==> config.mk <==
export PLATFORM = ihp-sg13g2
export DESIGN_NAME = pl_led_axi_ctrl
export DESIGN_NICKNAME = d
export VERILOG_FILES = /design/src/rtl/pl_led_axi_ctrl.sv
export SDC_FILE = /design/constraint.sdc
export NUM_CORES = 1
export LEC_CHECK = 0
export BUFFER_PORTS_ARGS = -buffer_cell sg13g2_buf_4
export CORE_MARGIN = 17
export CORE_UTILIZATION = 25
export CTS_CLUSTER_DIAMETER = 50
export DETAILED_ROUTE_END_ITERATION = 7
export GPL_TIMING_DRIVEN = 1
export SETUP_SLACK_MARGIN = 0.2
export SYNTH_ARGS = -nofsm -noshare
export SYNTH_HDL_FRONTEND = slang
export SYNTH_SLANG_ARGS = --single-unit
==> constraint.sdc <==
create_clock -name i_clk0 -period 3 [get_ports i_clk0]
set_input_delay 0.3 -clock i_clk0 [delete_from_list [all_inputs] [get_ports i_clk0]]
set_output_delay 0.3 -clock i_clk0 [all_outputs]
set_load 0.03 [all_outputs]
==> src/rtl/pl_led_axi_ctrl.sv <==
// AXI3 slave on PS7 GP0 driving the 8 board LEDs from a small register bank.
// Handles single-beat register writes and reads; bursts are drained and answered with SLVERR.
module pl_led_axi_ctrl #(
    parameter int          ID_W       = 12,
    parameter int          PRESCALE_W = 24,
    parameter logic [31:0] ID_VALUE   = 32'h1ED0_0001
) (
    input  logic            i_clk0,
    input  logic            i_rst,
    input  logic [ID_W-1:0] i_awid,
    input  logic [31:0]     i_awaddr,
    input  logic [3:0]      i_awlen,
    input  logic            i_awvalid,
    output logic            o_awready,
    input  logic [31:0]     i_wdata,
    input  logic [3:0]      i_wstrb,
    input  logic            i_wlast,
    input  logic            i_wvalid,
    output logic            o_wready,
    output logic [ID_W-1:0] o_bid,
    output logic [1:0]      o_bresp,
    output logic            o_bvalid,
    input  logic            i_bready,
    input  logic [ID_W-1:0] i_arid,
    input  logic [31:0]     i_araddr,
    input  logic [3:0]      i_arlen,
    input  logic            i_arvalid,
    output logic            o_arready,
    output logic [ID_W-1:0] o_rid,
    output logic [31:0]     o_rdata,
    output logic [1:0]      o_rresp,
    output logic            o_rlast,
    output logic            o_rvalid,
    input  logic            i_rready,
    output logic [7:0]      o_led
);

    localparam logic [1:0] W_IDLE      = 2'd0;
    localparam logic [1:0] W_COLLECT   = 2'd1;
    localparam logic [1:0] W_DRAIN     = 2'd2;
    localparam logic [1:0] W_RESP      = 2'd3;
    localparam logic [0:0] R_IDLE      = 1'b0;
    localparam logic [0:0] R_DATA      = 1'b1;
    localparam logic [1:0] RESP_OKAY   = 2'b00;
    localparam logic [1:0] RESP_SLVERR = 2'b10;

    logic                  r_en;
    logic [1:0]            r_wstate;
    logic                  r_aw_held;
    logic [1:0]            r_aw_sel;
    logic [3:0]            r_awlen;
    logic [ID_W-1:0]       r_awid;
    logic                  r_w_held;
    logic [31:0]           r_wdata;
    logic [3:0]            r_wstrb;
    logic                  r_wlast;
    logic [1:0]            r_bresp;
    logic [0:0]            r_rstate;
    logic [ID_W-1:0]       r_rid;
    logic [31:0]           r_rdata;
    logic [1:0]            r_rresp;
    logic [3:0]            r_rleft;
    logic [7:0]            r_led;
    logic [1:0]            r_mode;
    logic [PRESCALE_W-1:0] r_prescale;
    logic [PRESCALE_W-1:0] r_pcnt;

    logic                  w_aw_fire;
    logic                  w_w_fire;
    logic                  w_b_fire;
    logic                  w_ar_fire;
    logic                  w_r_fire;
    logic                  w_commit;
    logic                  w_tick;
    logic [31:0]           w_ps_merged;
    logic [31:0]           w_rd_val;
    logic                  w_unused;

    // NOTE: readies are gated by r_en so every output is 0 in the cycle after reset.
    assign o_awready = r_en && !r_aw_held && (r_wstate != W_RESP);
    assign o_wready  = r_en && (!r_w_held || (r_wstate == W_DRAIN));
    assign o_bvalid  = (r_wstate == W_RESP);
    assign o_bresp   = r_bresp;
    assign o_bid     = r_awid;
    assign o_arready = r_en && (r_rstate == R_IDLE);
    assign o_rvalid  = (r_rstate == R_DATA);
    assign o_rlast   = o_rvalid && (r_rleft == 4'd0);
    assign o_rid     = r_rid;
    assign o_rdata   = r_rdata;
    assign o_rresp   = r_rresp;
    assign o_led     = r_led;

    assign w_aw_fire = i_awvalid && o_awready;
    assign w_w_fire  = i_wvalid && o_wready;
    assign w_b_fire  = o_bvalid && i_bready;
    assign w_ar_fire = i_arvalid && o_arready;
    assign w_r_fire  = o_rvalid && i_rready;
    assign w_commit  = ((r_wstate == W_IDLE) || (r_wstate == W_COLLECT)) &&
                       r_aw_held && r_w_held && (r_awlen == 4'd0);
    assign w_tick    = (r_pcnt == r_prescale);
    assign w_unused  = ^{i_awaddr[31:4], i_awaddr[1:0], i_araddr[31:4], i_araddr[1:0]};

    // NOTE: every variable gets a default first so no latch is inferred.
    always_comb begin
        w_ps_merged = 32'(r_prescale);
        for (int b = 0; b < 4; b++) begin
            if (r_wstrb[b]) w_ps_merged[b*8 +: 8] = r_wdata[b*8 +: 8];
        end
    end

    always_comb begin
        w_rd_val = '0;
        case (i_araddr[3:2])
            2'd0:    w_rd_val[7:0]            = r_led;
            2'd1:    w_rd_val[1:0]            = r_mode;
            2'd2:    w_rd_val[PRESCALE_W-1:0] = r_prescale;
            default: w_rd_val                 = ID_VALUE;
        endcase
    end

    always_ff @(posedge i_clk0) begin
        if (i_rst) r_en <= 1'b0;
        else       r_en <= 1'b1;
    end

    always_ff @(posedge i_clk0) begin
        if (i_rst) begin
            r_wstate  <= W_IDLE;
            r_aw_held <= 1'b0;
            r_aw_sel  <= 2'd0;
            r_awlen   <= 4'd0;
            r_awid    <= '0;
            r_w_held  <= 1'b0;
            r_wdata   <= 32'd0;
            r_wstrb   <= 4'd0;
            r_wlast   <= 1'b0;
            r_bresp   <= RESP_OKAY;
        end else begin
            if (w_aw_fire) begin
                r_aw_held <= 1'b1;
                r_aw_sel  <= i_awaddr[3:2];
                r_awlen   <= i_awlen;
                r_awid    <= i_awid;
            end
            if (w_w_fire && (r_wstate != W_DRAIN)) begin
                r_w_held <= 1'b1;
                r_wdata  <= i_wdata;
                r_wstrb  <= i_wstrb;
                r_wlast  <= i_wlast;
            end
            case (r_wstate)
                W_IDLE, W_COLLECT: begin
                    if (r_aw_held && r_w_held) begin
                        r_w_held <= 1'b0;
                        if (r_awlen == 4'd0 || r_wlast) begin
                            r_bresp   <= (r_awlen == 4'd0) ? RESP_OKAY : RESP_SLVERR;
                            r_aw_held <= 1'b0;
                            r_wstate  <= W_RESP;
                        end else begin
                            r_wstate <= W_DRAIN;
                        end
                    end else if (r_aw_held || r_w_held || w_aw_fire || w_w_fire) begin
                        r_wstate <= W_COLLECT;
                    end
                end
                W_DRAIN: begin
                    if (w_w_fire && i_wlast) begin
                        r_bresp   <= RESP_SLVERR;
                        r_aw_held <= 1'b0;
                        r_wstate  <= W_RESP;
                    end
                end
                W_RESP: begin
                    if (w_b_fire) r_wstate <= (r_w_held || w_w_fire) ? W_COLLECT : W_IDLE;
                end
                default: r_wstate <= W_IDLE;
            endcase
        end
    end

    // A committed LED write is assigned after the tick update so software wins.
    always_ff @(posedge i_clk0) begin
        if (i_rst) begin
            r_led      <= 8'd0;
            r_mode     <= 2'd0;
            r_prescale <= '0;
            r_pcnt     <= '0;
        end else begin
            r_pcnt <= w_tick ? '0 : r_pcnt + 1'b1;
            if (w_tick) begin
                case (r_mode)
                    2'd1:    r_led <= r_led + 8'd1;
                    2'd2:    r_led <= {r_led[6:0], r_led[7]};
                    default: r_led <= r_led;
                endcase
            end
            if (w_commit) begin
                case (r_aw_sel)
                    2'd0: if (r_wstrb[0]) r_led <= r_wdata[7:0];
                    2'd1: if (r_wstrb[0]) r_mode <= r_wdata[1:0];
                    2'd2: begin
                        r_prescale <= w_ps_merged[PRESCALE_W-1:0];
                        r_pcnt     <= '0;
                    end
                    default: ;
                endcase
            end
        end
    end

    always_ff @(posedge i_clk0) begin
        if (i_rst) begin
            r_rstate <= R_IDLE;
            r_rid    <= '0;
            r_rdata  <= 32'd0;
            r_rresp  <= RESP_OKAY;
            r_rleft  <= 4'd0;
        end else begin
            case (r_rstate)
                R_IDLE: begin
                    if (w_ar_fire) begin
                        r_rstate <= R_DATA;
                        r_rid    <= i_arid;
                        r_rleft  <= i_arlen;
                        r_rdata  <= (i_arlen == 4'd0) ? w_rd_val : 32'd0;
                        r_rresp  <= (i_arlen == 4'd0) ? RESP_OKAY : RESP_SLVERR;
                    end
                end
                R_DATA: begin
                    if (w_r_fire) begin
                        if (r_rleft == 4'd0) r_rstate <= R_IDLE;
                        else                 r_rleft  <= r_rleft - 4'd1;
                    end
                end
                default: r_rstate <= R_IDLE;
            endcase
        end
    end

endmodule

Word level (Yosys, flattened, before mapping)
Index checks and enable logic that the tools add are counted.
{ "word_totals": {"regBits": 162, "input_bits": 140, "output_inout_bits": 74, "elab_cells": 132} }
{ "classes": {"addsub": 3, "eq_ne": 20, "mux": 43, "bitwise": 1, "reduce_logical": 43} }
{ "ops": {"columns": ["operator", "count"], "rows": [
  ["24-bit 2-to-1 mux", 3],
  ["32-bit 2-to-1 mux", 1],
  ["8-bit 2-to-1 mux", 4],
  ["16-bit one-hot mux with 2 select lines", 1],
  ["24-bit by 1-bit adder with 24-bit output (second input constant)", 1],
  ["24-bit equality test", 1],
  ["2-bit 2-to-1 mux", 9],
  ["3-bit AND reduction", 6],
  ["1-bit logical AND", 16],
  ["8-bit one-hot mux with 2 select lines", 1],
  ["1-bit 2-to-1 mux", 13],
  ["4-bit zero test", 3],
  ["4-bit 2-to-1 mux", 3],
  ["2-bit != test (second input constant)", 6],
  ["2-bit one-hot mux with 3 select lines", 2],
  ["6-bit one-hot mux with 2 select lines", 1],
  ["2-bit equality test (second input constant)", 5],
  ["8-bit by 1-bit adder with 8-bit output (second input constant)", 1],
  ["2-bit by 1-bit equality test with 1-bit output (second input constant)", 4],
  ["4-bit one-hot mux with 2 select lines", 1],
  ["1-bit logical OR", 7],
  ["2-bit zero test", 3],
  ["2-bit by 1-bit != test with 1-bit output (second input constant)", 3],
  ["5-bit 2-to-1 mux", 1],
  ["11 further kinds", 14]
]} }

Longest topological paths before layout
{ "depth": {"word_depth": 9, "ltp_mapped": 11, "depth_no_buf": 6} }

Worst setup path before layout
No wires, ideal clock.
{ "synth_path": {"path_kind": "register to register", "start": "register r_wstate[1]", "end": "register r_awid[10] (netlist: o_bid[10])", "setup_time_ns": 0.126, "arrival_ns": 1.300, "t_required_ns": 2.874, "path_slack_ns": 1.574, "stages_incl_launch_ff": 9, "path_buffers": 3, "synth_period_minus_slack_ns": 1.426, "cell_sequence": "dfrbpq_1 buf_4 and2_1 nor3_1 and2_1 buf_2 buf_2 nand2_1 a21oi_1"} }
{ "synth_between": {"elab_chain_cells": 3} }
{ "synth_rtl": {"columns": ["element", "line", "text"], "rows": [
  ["from (decl)", "48", "logic [1:0] r_wstate;"],
  ["from (signal assigned)", "174", "if (w_b_fire) r_wstate <= (r_w_held || w_w_fire) ? W_COLLECT : W_IDLE;"],
  ["2-bit != test", "80", "assign o_awready = r_en && !r_aw_held && (r_wstate != W_RESP);"],
  ["1-bit logical AND", "80", null],
  ["named net o_awready", "14", "output logic o_awready,"],
  ["1-bit logical AND", "93", "assign w_aw_fire = i_awvalid && o_awready;"],
  ["to (signal assigned)", "143", "r_awid <= i_awid;"],
  ["to (decl)", "52", "logic [ID_W-1:0] r_awid;"]
]} }
The timed path passes the listed nets, and every way through them passes these cells.
A chain may end at the register's enable or synchronous reset.

Final worst setup path
{ "layout_path": {"start": "input i_arlen[2]", "end": "register r_rdata[7] (netlist: o_rdata[7])"} }
{ "layout_between": {"elab_chain_cells": 2} }
{ "layout_rtl": {"columns": ["element", "line", "text"], "rows": [
  ["from (decl)", "26", "input logic [3:0] i_arlen,"],
  ["4-bit zero test", "225", "r_rdata <= (i_arlen == 4'd0) ? w_rd_val : 32'd0;"],
  ["32-bit 2-to-1 mux", "225", null],
  ["to (signal assigned)", "225", null],
  ["to (decl)", "60", "logic [31:0] r_rdata;"]
]} }
No other way between the ends.

==> flow_summary.ini <==
[floorplanning]
start_util = 0.2538
die_w_um = 267.5
dieArea_mm2 = 0.07153
rows = 61
io_pins = 214
nWellTaps = 0
fp.coreArea_mm2 = 0.05368
die_h_um = 267.5

[placed_design]
dpl_cell_area_mm2 = 0.01643
io_buffers = 138
gp_congestion = 0.5369
place_ws_ns = 0.7730
hpwl_um = 24430

[power]
p_int_mw = 4.509
comb_power_share = 0.045
cellLeakagePower_nw = 2324
seq_power_share = 0.528
pwr-share-clk = 0.426
p_sw_uw = 868.7
ir_drop_uv = 6243
power.share.switching = 0.1615
powerDensity_mw_per_mm2 = 299.3

[yosys]
syn_area_mm2 = 0.01363
yosys_warnings = 1
synth_seq_cells = 153
syn_area_per_cell_um2 = 16.62
synth_cell_type_count = 35
yosysSeqAreaShare = 0.5501
synthCells = 820

[final_layout]
postLayoutCoreUtil = 0.3348
fillers = 3524
multi_input_area_mm2 = 0.005349
mostFrequentLayoutCells = nand2_1 (197), dfrbpq_1 (153), tiehi (153), buf_4 (138), a21oi_1 (112)
antenna_cells = 0
areaGrowthSynthToFinish_pct = 31.89
nNetsFinal = 1283
final_common_cell = nand2_1
final_area_mm2 = 0.01797
drive_above_1_share = 0.1716
register_area_mm2 = 0.007495

[sta]
rsz0062_at_grt = false
hold_slack_ns = 0.08454
setup_viol = 0
fin_skew_ns = 0.004772
setup_ws_ns = 1.250
final.setup.tns_ns = 0
layout_min_cycle_time_ns = 1.750
drv_fanout = 1
fmax_mhz = 571.3
slew_headroom = 0.8005
report.final.slew_viol_count = 0
tightest_slew_ns = 0.5001
post-route-period-util = 0.5835
final_hold_viol_count = 0

[worst_setup_path]
start_kind = input port
criticalPathCategory = in2reg
reg2reg_slack_ns = 1.25
end_kind = flip-flop
critPathRequiredTime_ns = 3.24
cp.arrival_ns = 1.99
worstPathMaxFanout = 7

[global_route]
grt_usage = 0.05583
grt_max_degree = 17
antenna_found_initial = 0
grt-ovfl-total = 0
grt_pass1_wl_um = 45690
grt_pass1_vias = 6504

[flow_run]
maxCapViolCount = 0

[route]
drt_iter0_markers = 283
ant_nets = 0
wl_metal4_um = 366
dr_wl_metal3_um = 13840
vias = 6081
wl_metal2_um = 16080
drc = 0
avgViaCountPerCell = 5.297
drt_wl_total_um = 30280
routedWlPerCell_um = 26.38
firstDrtPassIters = 4

[outcome]
violations = fanout limit
status = complete, but fails checks

[clocking]
cts_resized = 0
clock_latency_ns = 0.37
htreeDepth = 5
cts_made_buffers = 49
clkSlewWorstSetupHoldPaths_ns = 0.03
clk_path_buf_depth = 3
post-cts-setup-buffers = 0
tritoncts = built
ctsHoldBuffers = 0
cts_root_buf = buf_8
cts_sinks = 153

[hold_path]
hold_class = in2reg
## critical path, cell delays in order
cell and delay, ns:
buf_4 0.06, nor4_1 0.35, nor2b_2 0.26, and2_1 0.19
nor2b_1 0.40, buf_1 0.22, nand2_1 0.12, a21oi_1 0.09
## worst paths after layout
kind                       from              to  depth (start not counted)
setup reg to reg  r_prescale[7]        o_led[1]                          6
hold reg to reg     r_wdata[16]  r_prescale[16]                          2
hold / removal            i_rst      r_wdata[3]                          2
setup / recovery     i_arlen[2]      o_rdata[7]                          8
## kinds of logic after synthesis
logic type                count (synthesis)  synth area share
AOI/OAI and AO/OA                       176            0.1239
and+or+nand+nor                         350            0.2105
muxes                                     6          0.007990
xor gates and xnor gates                 47           0.05007
buffers and inverters                    86           0.05633
other                                     2          0.001065
DFF                                     153            0.5501
## sequential cells by signal, summed over array words and instances, names as in the netlist
name / cells
r_mode: 2
r_prescale: 24
o_rdata: 25
r_wstate: 2
r_en: 1
o_rresp: 1
r_rleft: 4
o_led: 8
r_pcnt: 24
r_aw_sel: 2
r_wstrb: 3
r_aw_held: 1
o_bresp: 1
r_w_held: 1
r_awlen: 4
o_rid: 12
r_wlast: 1
o_rvalid: 1
o_bid: 12
r_wdata: 24
## metrics by stage
step / total power, mW / instances
global route: 5.542 / 1148
detailed placement: 3.108 / 1092
CTS: 5.411 / 1148
finish: 5.380 / 1148
floorplan: 2.993 / 977
global placement: 3.103 / 1092
## routing by layer
metal	share of wire	vias up	GRT usage
Metal5	0.00013	-	0
Metal4	0.012	2	0
Metal3	0.46	84	0.09412
Metal2	0.53	2643	0.1331
Metal1	-	3352	-
## power groups by stage
stage / clock network (mW) / logic [mW] / registers (mW)
after floorplan: 0 / 0.121 / 2.87
after global placement: 0 / 0.239 / 2.86
after detailed placement: 0 / 0.242 / 2.87
after CTS: 2.33 / 0.243 / 2.84
after global routing: 2.43 / 0.271 / 2.84
final: 2.29 / 0.244 / 2.84
## final cells by class
class | count | share of cell area
clock inverters | 7 | 0.002120
tie cells | 159 | 0.06421
flip-flops and latches | 153 | 0.4171
clock buffers | 49 | 0.08370
multi-input cells | 579 | 0.2976
inverters | 16 | 0.004846
repair buffers | 185 | 0.1304
## synthesized netlist by cell type, drive strengths merged
cell    number  area, µm²
a21o         3      38.10
and4         4      58.06
nand3b       4      50.80
a221oi       6      87.09
xnor2       10      145.2
or4          2      29.03
xor2        37      537.1
dfrbpq     153       7495
a21oi      112       1016
and2        13      117.9
nand2      199       1452
nand4        8      87.09
a22oi       27      292.9
nor3        15      150.6
and3         5      63.50
tiehi        1      7.258
buf         70      680.4
or2          2      18.14
nand3       15      136.1
nand2b      10      90.72
nor4        10      130.6
o21ai       28      254.0
tielo        1      7.258
inv         16      87.09
nor2b        7      67.13
mux2         6      108.9
nor2        56      417.3
Note: power is estimated with default switching activity, not from simulation.
